==> config.mk <==
export PLATFORM = asap7
export DESIGN_NAME = serial_add_arbiter
export DESIGN_NICKNAME = d
export VERILOG_FILES = /design/src/rtl/serial_add_arbiter.sv
export SDC_FILE = /design/constraint.sdc
export NUM_CORES = 1
export LEC_CHECK = 0
export BUFFER_PORTS_ARGS = -buffer_cell BUFx2_ASAP7_75t_R
export CAP_MARGIN = 20
export CORE_ASPECT_RATIO = 2
export CORE_MARGIN = 0.75
export CORE_UTILIZATION = 50
export CORNER = WC
export CTS_BUF_LIST = BUFx16f_ASAP7_75t_R
export DETAILED_ROUTE_END_ITERATION = 8
export PLACE_DENSITY = 0.8
export SYNTH_ARGS = -nofsm -noshare
export SYNTH_HDL_FRONTEND = slang
export SYNTH_SLANG_ARGS = --single-unit
==> constraint.sdc <==
# times in ps, capacitances in fF
create_clock -name clk -period 700 [get_ports clk]
set_input_delay 0 -clock clk [delete_from_list [all_inputs] [get_ports clk]]
set_output_delay 0 -clock clk [all_outputs]
set_load 2 [all_outputs]
==> src/rtl/serial_add_arbiter.sv <==
// Round-robin arbiter that shares one LSB-first bit-serial adder between two requesters.
// Returns the W-bit sum, carry-out and owner ID with a single-cycle done pulse.
module serial_add_arbiter #(
  parameter int unsigned W = 8
) (
  input  logic         clk,
  input  logic         rst_b,
  input  logic         req0,
  input  logic [W-1:0] a0,
  input  logic [W-1:0] b0,
  input  logic         req1,
  input  logic [W-1:0] a1,
  input  logic [W-1:0] b1,
  output logic         gnt0,
  output logic         gnt1,
  output logic         busy,
  output logic         done,
  output logic         owner,
  output logic [W-1:0] sum,
  output logic         cout
);

  localparam int unsigned CntW = $clog2(W);
  localparam logic [CntW-1:0] CntLast = CntW'(W - 1);

  typedef enum logic [1:0] {
    StIdle,
    StAdd,
    StDone
  } state_e;

  state_e        state_q, state_d;
  logic [W-1:0]  a_sr_q, a_sr_d;
  logic [W-1:0]  b_sr_q, b_sr_d;
  logic [W-1:0]  res_q, res_d;
  logic          carry_q, carry_d;
  logic [CntW-1:0] cnt_q, cnt_d;
  logic          last_q, last_d;
  logic          win_q, win_d;
  logic          gnt0_q, gnt0_d;
  logic          gnt1_q, gnt1_d;
  logic          done_q, done_d;
  logic [W-1:0]  sum_q, sum_d;
  logic          cout_q, cout_d;
  logic          owner_q, owner_d;

  logic s_bit;
  logic c_next;
  logic pick1;

  assign s_bit  = a_sr_q[0] ^ b_sr_q[0] ^ carry_q;
  assign c_next = (a_sr_q[0] & b_sr_q[0]) | (a_sr_q[0] & carry_q) | (b_sr_q[0] & carry_q);

  always_comb begin
    state_d = state_q;
    a_sr_d  = a_sr_q;
    b_sr_d  = b_sr_q;
    res_d   = res_q;
    carry_d = carry_q;
    cnt_d   = cnt_q;
    last_d  = last_q;
    win_d   = win_q;
    gnt0_d  = 1'b0;
    gnt1_d  = 1'b0;
    done_d  = 1'b0;
    sum_d   = sum_q;
    cout_d  = cout_q;
    owner_d = owner_q;
    pick1   = 1'b0;

    unique case (state_q)
      StIdle: begin
        if (req0 || req1) begin
          // On a tie, favour whichever requester did not win last time.
          pick1   = req1 && (!req0 || !last_q);
          carry_d = 1'b0;
          cnt_d   = '0;
          state_d = StAdd;
          if (pick1) begin
            a_sr_d = a1;
            b_sr_d = b1;
            gnt1_d = 1'b1;
            last_d = 1'b1;
            win_d  = 1'b1;
          end else begin
            a_sr_d = a0;
            b_sr_d = b0;
            gnt0_d = 1'b1;
            last_d = 1'b0;
            win_d  = 1'b0;
          end
        end
      end

      StAdd: begin
        carry_d = c_next;
        a_sr_d  = {1'b0, a_sr_q[W-1:1]};
        b_sr_d  = {1'b0, b_sr_q[W-1:1]};
        res_d   = {s_bit, res_q[W-1:1]};
        cnt_d   = cnt_q + CntW'(1);
        if (cnt_q == CntLast) begin
          cnt_d   = '0;
          state_d = StDone;
          done_d  = 1'b1;
          sum_d   = {s_bit, res_q[W-1:1]};
          cout_d  = c_next;
          owner_d = win_q;
        end
      end

      StDone: begin
        state_d = StIdle;
      end

      default: begin
        state_d = StIdle;
      end
    endcase
  end

  always_ff @(posedge clk or negedge rst_b) begin
    if (!rst_b) begin
      state_q <= StIdle;
      a_sr_q  <= '0;
      b_sr_q  <= '0;
      res_q   <= '0;
      carry_q <= 1'b0;
      cnt_q   <= '0;
      last_q  <= 1'b1;
      win_q   <= 1'b0;
      gnt0_q  <= 1'b0;
      gnt1_q  <= 1'b0;
      done_q  <= 1'b0;
      sum_q   <= '0;
      cout_q  <= 1'b0;
      owner_q <= 1'b0;
    end else begin
      state_q <= state_d;
      a_sr_q  <= a_sr_d;
      b_sr_q  <= b_sr_d;
      res_q   <= res_d;
      carry_q <= carry_d;
      cnt_q   <= cnt_d;
      last_q  <= last_d;
      win_q   <= win_d;
      gnt0_q  <= gnt0_d;
      gnt1_q  <= gnt1_d;
      done_q  <= done_d;
      sum_q   <= sum_d;
      cout_q  <= cout_d;
      owner_q <= owner_d;
    end
  end

  assign gnt0  = gnt0_q;
  assign gnt1  = gnt1_q;
  assign busy  = (state_q != StIdle);
  assign done  = done_q;
  assign owner = owner_q;
  assign sum   = sum_q;
  assign cout  = cout_q;

endmodule

==> asap7_excerpts/config.mk <==
# From asap7/config.mk (excerpt)
# The design's config.mk overrides what is set with ?=.
export DONT_USE_CELLS          = *x1p*_ASAP7* *xp*_ASAP7*
export DONT_USE_CELLS          += SDF* ICG*
export MIN_ROUTING_LAYER       ?= M2
export MIN_CLK_ROUTING_LAYER   ?= M4
export MAX_ROUTING_LAYER       ?= M7
==> asap7_excerpts/tech.lef <==
# From asap7/lef/asap7_tech_1x_201209.lef (excerpt)
LAYER M2
  TYPE ROUTING ;
  DIRECTION HORIZONTAL ;
  WIDTH 0.018 ;
  PITCH 0.045 0.036 ;
END M2
LAYER M3
  TYPE ROUTING ;
  DIRECTION VERTICAL ;
  PITCH 0.036 ;
  WIDTH 0.018 ;
END M3
LAYER M4
  TYPE ROUTING ;
  DIRECTION HORIZONTAL ;
  PITCH 0.048 ;
  WIDTH 0.024 ;
END M4
LAYER M5
  TYPE ROUTING ;
  DIRECTION VERTICAL ;
  PITCH 0.048 ;
  WIDTH 0.024 ;
END M5
LAYER M6
  TYPE ROUTING ;
  DIRECTION HORIZONTAL ;
  PITCH 0.064 ;
  WIDTH 0.032 ;
END M6
LAYER M7
  TYPE ROUTING ;
  DIRECTION VERTICAL ;
  PITCH 0.064 ;
  WIDTH 0.032 ;
  TYPE ROUTING ;
  DIRECTION VERTICAL ;
END M7
# From asap7/lef/asap7sc7p5t_28_R_1x_220121a.lef (excerpt)
SITE asap7sc7p5t
  CLASS CORE ;
  SIZE 0.054 BY 0.270 ;
END asap7sc7p5t
==> asap7_excerpts/setRC.tcl <==
# From asap7/setRC.tcl (excerpt)
# Resistance in kohm and capacitance in fF, per um of wire. Final timing uses extracted values instead.
set_layer_rc -layer M2 -resistance 4.62311E-02 -capacitance 1.84542E-01
set_layer_rc -layer M3 -resistance 3.63251E-02 -capacitance 1.53955E-01
set_layer_rc -layer M4 -resistance 2.03083E-02 -capacitance 1.89434E-01
set_layer_rc -layer M5 -resistance 1.93005E-02 -capacitance 1.71593E-01
set_layer_rc -layer M6 -resistance 1.18619E-02 -capacitance 1.76146E-01
set_layer_rc -layer M7 -resistance 1.25311E-02 -capacitance 1.47030E-01
set_wire_rc -signal -resistance 3.23151E-02 -capacitance 1.73323E-01
set_wire_rc -clock -resistance 5.13971E-02 -capacitance 1.44549E-01
==> asap7_excerpts/cells.lib <==
/* Parts of the Liberty data used for synthesis and timing (excerpt, values as in the source). It
   holds, for a selection of cell families, the type with the most total area after synthesis of the
   first run. It also covers part of the worst setup path after synthesis of the first run. Some of
   that path's arcs have their delay table, in full. Of an arc's conditions, only those that set its
   delay on the path are kept. All files have the units and conditions of the first. Everything else
   is left out. */
/* asap7/lib/NLDM/asap7sc7p5t_AO_RVT_SS_nldm_211120.lib.gz */
library (asap7sc7p5t_AO_RVT_SS_nldm_211120) {
  delay_model : table_lookup;
  capacitive_load_unit (1,ff);
  leakage_power_unit : "1pW";
  time_unit : "1ps";
  voltage_unit : "1V";
  input_threshold_pct_fall : 50;
  input_threshold_pct_rise : 50;
  nom_temperature : 100;
  nom_voltage : 0.63;
  output_threshold_pct_fall : 50;
  output_threshold_pct_rise : 50;
  slew_lower_threshold_pct_fall : 10;
  slew_lower_threshold_pct_rise : 10;
  slew_upper_threshold_pct_fall : 90;
  slew_upper_threshold_pct_rise : 90;
  operating_conditions (PVT_0P63V_100C) {
    process : 1;
    temperature : 100;
    voltage : 0.63;
  }
  cell (AOI211x1_ASAP7_75t_R) {
    area : 0.17496;
    leakage_power () {
      value : 1473.67;
    }
    pin (Y) {
      direction : output;
      function : "(!A1 * !B * !C) + (!A2 * !B * !C)";
    }
    pin (A1) {
      direction : input;
      capacitance : 0.760731;
      rise_capacitance : 0.758134;
      fall_capacitance : 0.760731;
    }
    pin (A2) {
      direction : input;
      capacitance : 0.842862;
      rise_capacitance : 0.833361;
      fall_capacitance : 0.842862;
    }
    pin (B) {
      direction : input;
      capacitance : 0.820116;
      rise_capacitance : 0.811382;
      fall_capacitance : 0.820116;
    }
    pin (C) {
      direction : input;
      capacitance : 0.904409;
      rise_capacitance : 0.904409;
      fall_capacitance : 0.901558;
    }
  }
}
/* asap7/lib/NLDM/asap7sc7p5t_INVBUF_RVT_SS_nldm_220122.lib.gz */
library (asap7sc7p5t_INVBUF_RVT_SS_nldm_211120) {
  lu_table_template (delay_template_7x7_x1) {
    variable_1 : input_net_transition;
    variable_2 : total_output_net_capacitance;
  }
  cell (BUFx2_ASAP7_75t_R) {
    area : 0.0729;
    pin (Y) {
      direction : output;
      function : "A";
      timing () {
        related_pin : "A";
        timing_sense : positive_unate;
        timing_type : combinational;
        cell_rise (delay_template_7x7_x1) {
          index_1 ("5, 10, 20, 40, 80, 160, 320");
          index_2 ("1.44, 2.88, 5.76, 11.52, 23.04, 46.08, 92.16");
          values ( \
            "24.4071, 29.7048, 39.3654, 58.0474, 95.0163, 168.819, 316.285", \
            "26.3042, 31.6256, 41.1868, 59.9505, 96.839, 170.67, 318.201", \
            "29.897, 35.1704, 44.8399, 63.53, 100.531, 174.337, 321.807", \
            "36.702, 41.9959, 51.6744, 70.2806, 107.291, 181.112, 328.579", \
            "46.8935, 52.3365, 62.1418, 80.8792, 117.768, 191.583, 339.081", \
            "60.9308, 66.7068, 76.5867, 95.437, 132.318, 205.994, 353.48", \
            "79.8397, 86.3696, 96.8407, 115.442, 152.355, 226.391, 373.977" \
          );
        }
      }
    }
    pin (A) {
      direction : input;
      capacitance : 0.5065;
      rise_capacitance : 0.5065;
      fall_capacitance : 0.506375;
    }
  }
}
/* asap7/lib/NLDM/asap7sc7p5t_OA_RVT_SS_nldm_211120.lib.gz */
library (asap7sc7p5t_OA_RVT_SS_nldm_211120) {
  lu_table_template (delay_template_7x7_x1) {
    variable_1 : input_net_transition;
    variable_2 : total_output_net_capacitance;
  }
  cell (OAI22x1_ASAP7_75t_R) {
    area : 0.1458;
    leakage_power () {
      value : 2409.13;
    }
    pin (Y) {
      direction : output;
      function : "(!A1 * !A2) + (!B1 * !B2)";
      timing () {
        related_pin : "B1";
        timing_sense : negative_unate;
        timing_type : combinational;
        when : "(A1 * A2 * !B2)";
        cell_rise (delay_template_7x7_x1) {
          index_1 ("5, 10, 20, 40, 80, 160, 320");
          index_2 ("0.72, 1.44, 2.88, 5.76, 11.52, 23.04, 46.08");
          values ( \
            "17.5469, 22.1594, 31.334, 49.6204, 86.1045, 159.027, 304.775", \
            "18.8834, 23.5137, 32.7026, 51.0066, 87.5081, 160.437, 306.186", \
            "21.4183, 26.0464, 35.296, 53.5923, 90.1207, 163.023, 308.798", \
            "25.8588, 31.0012, 40.3159, 58.6152, 95.2696, 168.06, 313.932", \
            "32.1424, 38.3522, 49.3085, 68.9248, 105.445, 177.841, 324.099", \
            "40.5067, 48.3153, 62.1401, 85.7959, 125.203, 198.201, 343.724", \
            "52.0339, 62.1204, 79.6575, 108.996, 157.703, 239.497, 384.54" \
          );
        }
      }
    }
    pin (A1) {
      direction : input;
      capacitance : 0.986373;
      rise_capacitance : 0.978498;
      fall_capacitance : 0.986373;
    }
    pin (A2) {
      direction : input;
      capacitance : 1.12479;
      rise_capacitance : 1.12479;
      fall_capacitance : 1.12278;
    }
    pin (B1) {
      direction : input;
      capacitance : 0.900174;
      rise_capacitance : 0.900174;
      fall_capacitance : 0.897666;
    }
    pin (B2) {
      direction : input;
      capacitance : 1.03847;
      rise_capacitance : 1.03847;
      fall_capacitance : 1.02743;
    }
  }
}
/* asap7/lib/NLDM/asap7sc7p5t_SEQ_RVT_SS_nldm_220123.lib */
library (asap7sc7p5t_SEQ_RVT_SS_nldm_220123) {
  cell (DFFASRHQNx1_ASAP7_75t_R) {
    area : 0.37908;
    leakage_power () {
      value : 4004.39;
    }
    pin (QN) {
      direction : output;
      function : "IQN";
    }
    pin (CLK) {
      direction : input;
      capacitance : 0.433982;
      rise_capacitance : 0.433982;
      fall_capacitance : 0.433396;
    }
    pin (D) {
      direction : input;
      capacitance : 0.527811;
      rise_capacitance : 0.527811;
      fall_capacitance : 0.521693;
    }
    pin (RESETN) {
      direction : input;
      capacitance : 0.704025;
      rise_capacitance : 0.704025;
      fall_capacitance : 0.701066;
    }
    pin (SETN) {
      direction : input;
      capacitance : 1.02641;
      rise_capacitance : 1.02641;
      fall_capacitance : 1.0259;
    }
    ff (IQN,IQNN) {
      clear : "!SETN";
      clocked_on : "CLK";
      next_state : "!D";
      preset : "!RESETN";
    }
  }
}
# Word level (Yosys, flattened, before mapping)
# Index checks and enable logic that the tools add are counted.
# classes
n_addsub,1
n_eq_ne,4
mux,22
bitwise_logic,7
n_reduce_logical,12
# op_table
cell,n
2-to-1 mux 8 bit,4
one-hot mux 8 bit (2 select lines),2
2-to-1 mux 1 bit,9
AND reduction 2 bit,4
2-to-1 mux 3 bit,2
one-hot mux 3 bit (2 select lines),1
2-to-1 mux 2 bit,2
!= test 2 bit (second input constant),2
one-hot mux 2 bit (2 select lines),1
nonzero test 2 bit,2
adder 3 x 1 -> 3 bit (second input constant),1
bitwise AND 1 bit,3
equality test 3 bit (second input constant),1
equality test 2 x 1 -> 1 bit (second input constant),1
logical NOT 1 bit,2
logical NOT 2 bit,1
logical OR 1 bit,2
OR 1 bit,2
one-hot mux 1 bit (2 select lines),1
XOR 1 bit,2
logical AND 1 bit,1
# totals
regBits,45
input_bits,36
out_inout_bits,14

# Depth between registers and ports, before layout
# Gate-level depths: netlist of the first run.
# logic_depth
ltp_word,6
ltp_mapped,7
ltp_nobuf,4

# Least setup slack after synthesis of the first run
# No wires, ideal clock.
# synth_path
kind,register -> register
start,reg state_q[0]
end,reg a_sr_q[0]
arrival_ps,328.5
t_required_ps,660.6
slack_ps,332.1
stages_incl_launch_ff,6
synth_period_minus_slack_ps,367.9
path_cell_list,DFFASRHQNx1 -> INVx1 -> AND2x2 -> BUFx2 -> AOI211x1 -> OAI22x1
# synth_via
elab_chain_len,3
# synth_rtl
element,line_no,text
start: declaration,32,"state_e state_q, state_d;"
start signal: assignment,123,state_q <= StIdle;
start signal: assignment,138,state_q <= state_d;
equality test 2 x 1 -> 1 bit or logical NOT 2 bit (tied branches),71,unique case (state_q)
nonzero test 2 bit (no line) or != test 2 bit (tied branches),n/a,
AND reduction 2 bit (no line),n/a,
end signal: assignment,139,a_sr_q <= a_sr_d;
end: declaration,33,"logic [W-1:0] a_sr_q, a_sr_d;"
# Several ways; a longest one is shown, not always the timed one.
# A chain may end at the register's enable or synchronous reset.

# Worst setup path after layout of the first run
# layout_path
start,reg state_q[0]
end,reg b_sr_q[1]
# layout_via
elab_chain_len,3
# layout_rtl
element,line_no,text
equality test 2 x 1 -> 1 bit or logical NOT 2 bit (tied branches),71,
nonzero test 2 bit (no line) or != test 2 bit (tied branches),n/a,
AND reduction 2 bit (no line),n/a,
end signal: assignment,140,b_sr_q <= b_sr_d;
end: declaration,34,"logic [W-1:0] b_sr_q, b_sr_d;"
# Several ways; a longest one is shown, not always the timed one.

# The excerpt's cells in the synthesized netlist of the first run
# synth_cells_by_type
lib_cell,n,total_area_um2
DFFASRHQNx1,44,16.680
AOI211x1,14,2.449
OAI22x1,15,2.187
BUFx2,9,0.656
types not in the excerpt (22),126,11.810
total,208,33.782

# Slew, load and delay along the worst setup path after synthesis of the first run
# No wires, ideal clock.
# synth_path_start
kind,register -> register
launch_clk_at_ps,0.0
# synth_arcs
lib_cell,pins,edge_in_out,input_slew_ps,fanout,load_fF,arc_delay_ps
DFFASRHQNx1,CLK to QN,rise to fall,0.0,5,3.55,106.8
INVx1,A to Y,fall to rise,66.4,5,2.94,45.9
AND2x2,B to Y,rise to rise,57.1,8,6.07,59.9
BUFx2,A to Y,rise to rise,50.8,10,8.65,63.9
AOI211x1,C to Y,rise to fall,66.9,1,0.90,28.0
OAI22x1,B1 to Y,fall to rise,37.5,1,0.53,23.9
# synth_capture
arrival_ps,328.5
t_required_ps,660.6
slack_ps,332.1

==> results of run 1 <==
## flip-flops by register name, indices dropped and copies added (netlist names), 2 cells and up
register	flops
state_q	2
cnt_q	3
a_sr_q	8
res_q	7
sum	8
b_sr_q	8
## worst max-delay path, stage by stage (launching register included)
cell and delay, ps:
DFFASRHQNx1 115, INVx1 129, AND2x2 122, AOI211x1 45
OAI22x1 35
## worst paths after layout
check / start / to
worst min register to register: b_sr_q[3] / b_sr_q[3]
min in group asynchronous: rst_b / gnt0
max in group asynchronous: rst_b / last_q
worst min-delay path: b0[7] / b_sr_q[7]
worst max register to register: state_q[0] / b_sr_q[1]
worst max-delay path: state_q[0] / b_sr_q[1]
## stage by stage
step	hold WS, ps	utilization	setup WS, ps	instances
finish	4.705	0.6647	206.4	396
global route	6.201	0.6647	191.5	396
CTS	5.237	0.6647	213.0	396
detailed placement	23.56	0.6197	215.9	372
global placement	22.82	0.6197	223.7	372
floorplan	-42.84	-	332.1	251
## area by class of cell
class                   count  area (sq um)
multi-input cells         123         14.65
flip-flops and latches     44         16.68
repair buffers             68         4.957
inverters                  25         1.108
clock buffers               5         1.604
clock inverters             3        0.1750
fillers                   359         21.97
well taps                  84         2.449
tie cells                  44         1.925
## kinds of logic (layout without fill, tap and decap cells)
group | count (synthesis) | in the layout | share of synthesized area
and+or+nand+nor | 29 | 29 | 0.08934
AOI/OAI and AO/OA | 93 | 93 | 0.3384
buffers and inverters | 40 | 101 | 0.07121
other | 1 | 44 | 0.001295
DFF | 44 | 44 | 0.4937
adders and majority gates | 1 | 1 | 0.006042
## routing by layer
| layer | routed length (um) | global-route usage | vias up | part of all wire |
|---|---|---|---|---|
| M1 | - | - | 892 | - |
| M2 | 180 | 0.1610 | 1269 | 0.29 |
| M3 | 354 | 0.1948 | 133 | 0.58 |
| M4 | 50 | 0.02270 | 31 | 0.081 |
| M5 | 28 | 0.03619 | 0 | 0.046 |
| M6 | 0 | 0 | 0 | 0 |
| M7 | 0 | 0 | - | 0 |
## placed cells by master, fill, tap and decap left out
master,synthesis,layout
AND2x2,4,4
AND2x4,7,7
AND3x1,7,7
AO21x1,22,22
AO22x1,2,2
AOI211x1,14,14
AOI21x1,17,17
BUFx16f,0,5
BUFx2,9,68
DFFASRHQNx1,44,44
FAx1,1,1
INVx1,24,25
INVx2,1,2
INVx3,0,1
NAND2x1,4,4
NOR2x1,2,2
NOR2x2,1,1
OA211x2,16,16
OA21x2,4,4
OAI21x1,3,3
OAI22x1,15,15
OR2x2,2,2
OR3x1,1,1
OR4x1,1,1
TIEHIx1,1,44
## report_power, final
part	internal (W)	switching (W)	leakage (nW)
clock	0.0000394	0.0000220	37.5
combinational	0.0000704	0.0000760	228
sequential	0.000100	0.0000228	109
total	0.000210	0.000121	374
==> metrics, run 1 <==
dpl hpwl 451.4 um; Reg clk slew, reported paths 16 ps; PwrDens 7603 nW/um^2; Max VDD drop 5413 uV; largest area contributor in the netlist DFFASRHQNx1; Final Wtd Congestion 0.4921; async set or reset register ratio after synthesis 1.000; WS Path Type flop to flop; Max Clock Freq 2.026 GHz; worst-path fanout max 23; cell with the most instances after synthesis DFFASRHQNx1; DRT iter0 DRCs 25; leakage power 374.1 nW; final setup violation count 0; unrepaired setup endpoints after global routing no; DRT antenna net count 0; initial core utilization 0.5156; Pwr Total 0.0003311 W; vias in the first global route 2329; Max Cap Viol 0; Port-buffer cells 49; CTS resizes 0; Synth top area share 0.4937; clock buffer depth 2; Clock Tree Root BUFx16f; # diodes 0; Reg2Reg Depth 4; CTS tree done; Synth top cells by count DFFASRHQNx1, INVx1, AO21x1; drt wl/cell 1.551 um; Worst Setup Start Kind flop; final worst path period share 0.7052; Slew Viols, Final 0; Crit path required time 717 ps; hold path cells 3; share of cells above drive strength 1 0.3526; crit path DAT 511 ps; H-tree depth 2; skew final 3.035 ps; final net count 348; Post-route DRC 0; Core Area 65.52 sq um; die area 95.96 sq um; Hold Crit Class input pin to flop; Area contributors post-synth DFFASRHQNx1, AOI211x1, OAI22x1; Area growth syn-to-layout 28.92%; clk sinks 44; Hold-fix buffers, CTS 16; ys flop type DFFASRHQNx1; routed wire length 614 um; row count 42; # IOs 50; mean area per synthesized cell 0.1624 sq um; register area share after synthesis 0.4937; vias 2325; largest net degree at the start of global routing 29; Post-Syn Area 33.78 sq um; Final Hold Fails 0; Max-Slew Margin vs Limit 0.1583; Area after DPL 40.61 sq um; critical path endpoint category flop; Seq cells post-synth 44; Reg2Reg Setup Slack 206 ps; run status finished clean; GRT Overall Usage 0.08591; GR Overflow Total 0; Vias/cell 5.871; Syn. warnings 1; minimum clock period 493.6 ps; cell count after synthesis 208; Synth cell types 26; Final Cell Area 43.55 sq um; Setup Buffers After CTS 0; setup TNS 0 ps; Pre-antenna DRT Iters 4; worst slew pin tran 269.3 ps; TritonCTS Buffers 5; Skew-Pair Late Insertion Delay 56 ps; first-pass GRT wire length 1031 um; die height 13.12 um; Die Wd 7.312 um
Note: power is estimated with default switching activity, not from simulation.
==> inputs of run 2 (changes only) <==
ABC_AREA = 1   (was default)
PLACE_DENSITY = 0.79   (was 0.8)
clock period = 512 ps   (was 700 ps; I/O delays follow)
==> run 2 against run 1 <==
  * The run now ends with negative hold slack unresolved
  * Clock skew rose by 0.42 ps
  * Critical path depth rose by 1
  * Design area rose by 14%
  * Cell count rose by 27%
  * Register-to-register slack got worse by 99 ps
  * Setup slack got worse by 99 ps
  * Critical path type unchanged
  * Utilization fell by 2.9 points
  * Sequential power rose by 16%
  * Die area rose by 17%
==> metrics, run 2 <==
vias 2601 (+12%); Die Wd 7.872 um (+7.7%); DRT iter0 DRCs 47 (+88%); max layer used M5; failing checks negative hold slack; Max VDD drop 2167 uV (-60%); FF+latch area 16.68 sq um (unchanged); Max-Slew Margin vs Limit 0.3235 (+0.1651); setup TNS 0 ps (unchanged); CTS resizes 0 (unchanged); Skew-Pair Late Insertion Delay 57 ps (about the same); final net count 445 (+28%); # IOs 50 (unchanged); final worst path period share 0.7900 (+0.08489); Clock Tree Root BUFx16f; ys flop type DFFASRHQNx1; switching share of power 0.4113 (+0.04624); CTS tree done; Setup Buffers After CTS 0 (unchanged); Max Clock Freq 2.472 GHz (+22%); M3 WL 375 um (+5.9%); Seq cells post-synth 44 (unchanged); cell count after synthesis 302 (+45%); most frequent cells in the layout BUFx2, INVx1, NAND2x1; GR Overflow Total 0 (unchanged); worst-path fanout max 14 (-39%); Final Hold Fails 1 (+1); Post-route DRC 0 (unchanged); Synth top cells by count INVx1, NAND2x1, DFFASRHQNx1; run status complete, but fails checks; PwrDens 9232 nW/um^2 (+21%); DRT antenna net count 0 (unchanged); Area after DPL 46.95 sq um (+16%); Reg2Reg Setup Slack 107 ps (-99 ps); clk sinks 44 (unchanged); die height 14.24 um (+8.5%); row count 46 (+9.5%); final setup violation count 0 (unchanged); Hold-fix buffers, CTS 12 (-4); async set or reset register ratio after synthesis 1.000 (unchanged); H-tree depth 2 (unchanged); Post-Syn Area 40.61 sq um (+20%); Pre-antenna DRT Iters 4 (unchanged); dpl hpwl 503.2 um (+11%); Vias/cell 5.192 (-12%); # diodes 0 (unchanged); Area contributors post-synth DFFASRHQNx1, NAND2x1, OAI21x1; mean area per synthesized cell 0.1345 sq um (-17%); Critical Path Start state_q[1]; critical path endpoint category flop; worst slew pin tran 216.5 ps (-52.84 ps); register area share after synthesis 0.4108 (-0.08297); Reg clk slew, reported paths 17 ps (about the same); worst slack at placement 108.6 ps (-107.3 ps); crit path DAT 431 ps (-80 ps); die area 112.1 sq um (+17%); commonest non-fill, non-tap cell in the layout BUFx2; Area growth syn-to-layout 22.77%; largest net degree at the start of global routing 32 (+10%); Layout fillers 406 (+13%); unrepaired setup endpoints after global routing no; Critical Path Sink b_sr_q[5]; Combinational Power Share 0.495 (+0.052); Syn. warnings 1 (unchanged); Synth cell types 27 (+3.8%); footprint of the multi-input gates 18.43 sq um (+26%); Synth top area share 0.4108 (-0.08297); M4 WL 46 um (-8.0%); routed wire length 655 um (+6.7%); WS Path Type flop to flop; Core Area 78.47 sq um (+20%); Crit path required time 538 ps (-179 ps); Max Cap Viol 0 (unchanged); reg2reg start state_q[1]; sw power 0.0001893 W (+57%); internal power 0.0002705 W (+29%); leakage power 431.0 nW (+15%); hold_ws -0.1821 ps (-4.887 ps); skew final 3.453 ps (+0.4176 ps); share of cells above drive strength 1 0.2812 (-0.07139); initial core utilization 0.5175 (+0.001884); Slew Viols, Final 0 (unchanged); hold path cells 5 (+2); Port-buffer cells 49 (unchanged); Worst Setup Start Kind flop; first-pass GRT wire length 1132 um (+9.8%); cell with the most instances after synthesis INVx1; Final Cell Area 49.85 sq um (+14%); reg2reg end b_sr_q[5]; clock buffer depth 2 (unchanged); Clk pwr share 0.194 (+0.008); wl on M2 197 um (+9.4%); Hold Crit Class input pin to flop; vias in the first global route 2694 (+16%); TritonCTS Buffers 5 (unchanged); register share of total power 0.311 (-0.060); drt wl/cell 1.307 um (-16%); minimum clock period 404.5 ps (-89.11 ps); largest area contributor in the netlist DFFASRHQNx1; GRT Overall Usage 0.08217 (-0.003733); Reg2Reg Depth 5 (+1); Final Wtd Congestion 0.4938 (+0.35%); setup ws final 107.5 ps (-98.89 ps)
-- run 2: cell types whose count changed after synthesis, moves of 16 or more --
cell	previous run	this run
INVx1	24	62
NAND2x1	4	58
OAI21x1	3	35
OA211x2	16	0
AOI21x1	17	0
-- run 2: kinds of logic (layout without fill, tap and decap cells) --
kind of cell,count (synthesis),count (layout),synth area share
adders and majority gates,1,1,0.005027
other,1,44,0.001077
DFF,44,44,0.4108
AOI/OAI and AO/OA,60,60,0.1580
and+or+nand+nor,114,114,0.2908
buffers and inverters,82,146,0.1343
-- run 2: worst max-delay path: stages, from the launching register on --
cell and delay (ps):
DFFASRHQNx1 117, BUFx2 69, OAI21x1 67, BUFx3 76
NAND2x1 21, NAND2x1 21
-- run 2: how the worst min path moves through the flow --
stage | startpoint | end | slack, ps
floorplan | rst_b | last_q | -43
global placement | b1[7] | b_sr_q[7] | 39
detailed placement | b1[7] | b_sr_q[7] | 39
CTS | a0[0] | a_sr_q[0] | 0.2
global route | b1[4] | b_sr_q[4] | 0.7
finish | b1[4] | b_sr_q[4] | -0.2
-- run 2: through the flow --
stage               instances    util  total power (W)
global placement          479  0.5983        0.0003654
finish                    501  0.6353        0.0004602
global route              501  0.6353        0.0004794
CTS                       499  0.6334        0.0004628
floorplan                 345       -        0.0003492
detailed placement        479  0.5983        0.0003687
-- run 2: layout make-up --
cell class | count | share of cell area
Multi-Input combinational cell | 175 | 0.3697
Sequential cell | 44 | 0.3346
Timing Repair Buffer | 71 | 0.1044
Inverter | 67 | 0.06113
Tap cell | 92 | 0.05382
Tie cell | 44 | 0.03861
Clock buffer | 5 | 0.03217
Clock inverter | 3 | 0.005557
-- run 2: metal layers --
| layer | vias up | track usage |
|---|---|---|
| M4 | 34 | 0.02045 |
| M5 | 0 | 0.03712 |
| M3 | 127 | 0.1890 |
| M7 | - | 0 |
| M2 | 1373 | 0.1506 |
| M1 | 1067 | - |
| M6 | 0 | 0 |
-- run 2: power by group through the flow --
stage | Clock (W) | Sequential, W | Combinational [W]
2_1_floorplan | 0 | 0.000142 | 0.000208
3_3_place_gp | 0 | 0.000144 | 0.000222
3_5_place_dp | 0 | 0.000144 | 0.000224
4_1_cts | 0.0000896 | 0.000143 | 0.000230
5_1_grt | 0.0000920 | 0.000145 | 0.000242
6_report | 0.0000891 | 0.000143 | 0.000228
==> inputs of run 3 (changes only) <==
PLACE_DENSITY = 0.82   (was 0.79)
clock period = 360 ps   (was 512 ps; I/O delays follow)
==> run 3 against run 2 <==
  * The flow now finishes without violations
  * Maximum frequency increased by 19%
  * Utilization is 0.19 points higher
  * Sequential share of layout area decreased by 0.098 points
  * Global-route usage fell by 0.37 points
  * Via count down 1.3%
  * Combinational power is 46% higher
  * Non-clock buffer count unchanged
  * Clock-buffer cell count unchanged
  * Hold slack gained 0.38 ps
  * Largest cell class unchanged
  * Largest power group unchanged
==> metrics, run 3 (same netlist as run 2, synthesis figures left out) <==
stages on the worst setup path 6 (+1); Layout fillers 410 (+0.99%); dpl hpwl 503.5 um (about the same); sw power 0.0002646 W (+40%); Clk pwr share 0.180 (-0.014); reg2reg end a_sr_q[7]; final net count 445 (unchanged); Layout Utilization 0.6371 (+0.001858); FF+latch area 16.68 sq um (unchanged); WS Path Type flop to flop; DRT iter0 DRCs 44 (-6.4%); Combinational Power Share 0.511 (+0.016); Max VDD drop 3184 uV (+47%); Crit path required time 386 ps (-152 ps); share of cells above drive strength 1 0.2770 (-0.004213); Max Cap Viol 0 (unchanged); GR Overflow Total 0 (unchanged); Skew-Pair Late Insertion Delay 56 ps (about the same); CTS tree done; Final Hold Fails 0 (-1); row count 46 (unchanged); Reg2Reg Depth 6 (+1); reg2reg start state_q[1]; Critical Path Start state_q[1]; delay-heaviest family, CP buffers and inverters; vias in the first global route 2609 (-3.2%); final worst path period share 0.9450 (+0.1550); most frequent cells in the layout INVx1, BUFx2, NAND2x1; register share of total power 0.309 (-0.002); worst-path fanout max 20 (+6); hold path cells 5 (unchanged); Post-route DRC 0 (unchanged); vias 2567 (-1.3%); hold worst-path end b_sr_q[5]; crit path DAT 367 ps (-64 ps); Reg2Reg Setup Slack 20 ps (-88 ps); PwrDens 13060 nW/um^2 (+41%); Critical Path, Cell by Cell BUFx3, OAI21x1, BUFx6f, NAND2x1, OAI21x1, BUFx2; Setup Buffers After CTS 0 (unchanged); Worst path slowest cell DFFASRHQNx1; die area 112.1 sq um (unchanged); largest net degree at the start of global routing 31 (-3.1%); Worst Setup Start Kind flop; Worst Path Buf+Inv 3 (+1); unrepaired setup endpoints after global routing no; initial core utilization 0.5175 (unchanged); footprint of the multi-input gates 18.43 sq um (unchanged); clock buffer depth 2 (unchanged); minimum clock period 340.2 ps (-64.29 ps); Final Wtd Congestion 0.4980 (+0.85%); internal power 0.0003880 W (+43%); run status finished clean; max incr delay on CP 115 ps (-2 ps); Clock Tree Root BUFx16f; Pwr Total 0.0006531 W (+42%); first-pass GRT wire length 1094 um (-3.4%); TritonCTS Buffers 5 (unchanged); critical path endpoint category flop; GRT Overall Usage 0.07844 (-0.003729); drt wl/cell 1.268 um (-3.0%); cell mode on critical path OAI21x1; hold_ws 0.2009 ps (+0.3830 ps); routed wire length 634 um (-3.2%); final setup violation count 0 (unchanged); Reg clk slew, reported paths 15 ps (-2 ps); Area growth syn-to-layout 23.12%; Core Area 78.47 sq um (unchanged); Max-Slew Margin vs Limit 0.5809 (+0.2574); setup TNS 0 ps (unchanged); hold path start b1[5]; Vias/cell 5.134 (-1.1%); die height 14.24 um (unchanged); Max Clock Freq 2.939 GHz (+19%); clk sinks 44 (unchanged); Pre-antenna DRT Iters 2 (-2); commonest non-fill, non-tap cell in the layout INVx1; skew final 3.481 ps (+0.02830 ps); Port-buffer cells 49 (unchanged); DRT antenna net count 0 (unchanged); # IOs 50 (unchanged); Hold Crit Class input pin to flop; Die Wd 7.872 um (unchanged); Slew Viols, Final 0 (unchanged); leakage power 438.8 nW (+1.8%); # diodes 0 (unchanged); H-tree depth 2 (unchanged); switching share of power 0.4052 (-0.006069); worst slew pin tran 134.1 ps (-82.37 ps)
## run 3: changes by cell type in the layout (fill, tap and decap cells not counted)
cell,change
BUFx2,-8
BUFx3,+4
BUFx6f,+3
BUFx5,+1
INVx1,+1
INVx2,+1
INVx3,-1
INVx4,-1
INVx6,-1
## run 3: tightest hold or removal path: stages
cell and delay [ps]:
BUFx2 23, INVx1 13, OAI21x1 14, OAI21x1 17, NAND2x1 10
## run 3: cell type report
cell class,instances,share of cell area
multi-input combinational,175,0.3686
sequential,44,0.3336
timing repair buffer,71,0.1105
inverter,67,0.06095
tap,92,0.05366
tie,44,0.03850
clock buffer,5,0.03208
clock inverter,2,0.002041
## run 3: per-layer routing
| metal | track usage | up-vias | routed length, um |
|---|---|---|---|
| M1 | - | 1066 | - |
| M2 | 0.1481 | 1380 | 200 |
| M3 | 0.1839 | 88 | 375 |
| M5 | 0.02823 | 0 | 26 |
| M7 | 0 | - | 0 |
| M6 | 0 | 0 | 0 |
| M4 | 0.01736 | 33 | 31 |
## run 3: power groups by stage
stage	Clock, W	Combinational (W)	Sequential, W
3_3_place_gp	0	0.000329	0.000203
5_1_grt	0.000123	0.000353	0.000205
2_1_floorplan	0	0.000295	0.000201
3_5_place_dp	0	0.000333	0.000204
6_report	0.000118	0.000334	0.000202
4_1_cts	0.000118	0.000336	0.000202
## run 3: worst max path at each step
stage	end	slack, ps
2_1_floorplan	sum[6]	27
3_3_place_gp	a_sr_q[4]	28
3_5_place_dp	sum[5]	25
4_1_cts	a_sr_q[7]	9
5_1_grt	a_sr_q[7]	6
6_report	a_sr_q[7]	20
## run 3: metrics by stage
stage	instance area, sq um	setup WS [ps]	cells
detailed placement	47.76	25.38	486
global route	49.99	6.476	500
CTS	49.98	8.875	500
floorplan	42.49	26.52	345
finish	49.99	19.78	500
global placement	47.76	27.63	486
## run 3: what timing repair did
action / in CTS / in global routing
hold buffers: 7 / 0
endpoints found under the setup margin: 0 / 1
hold endpoints to repair: 17 / 0
gates resized for setup: 0 / 1
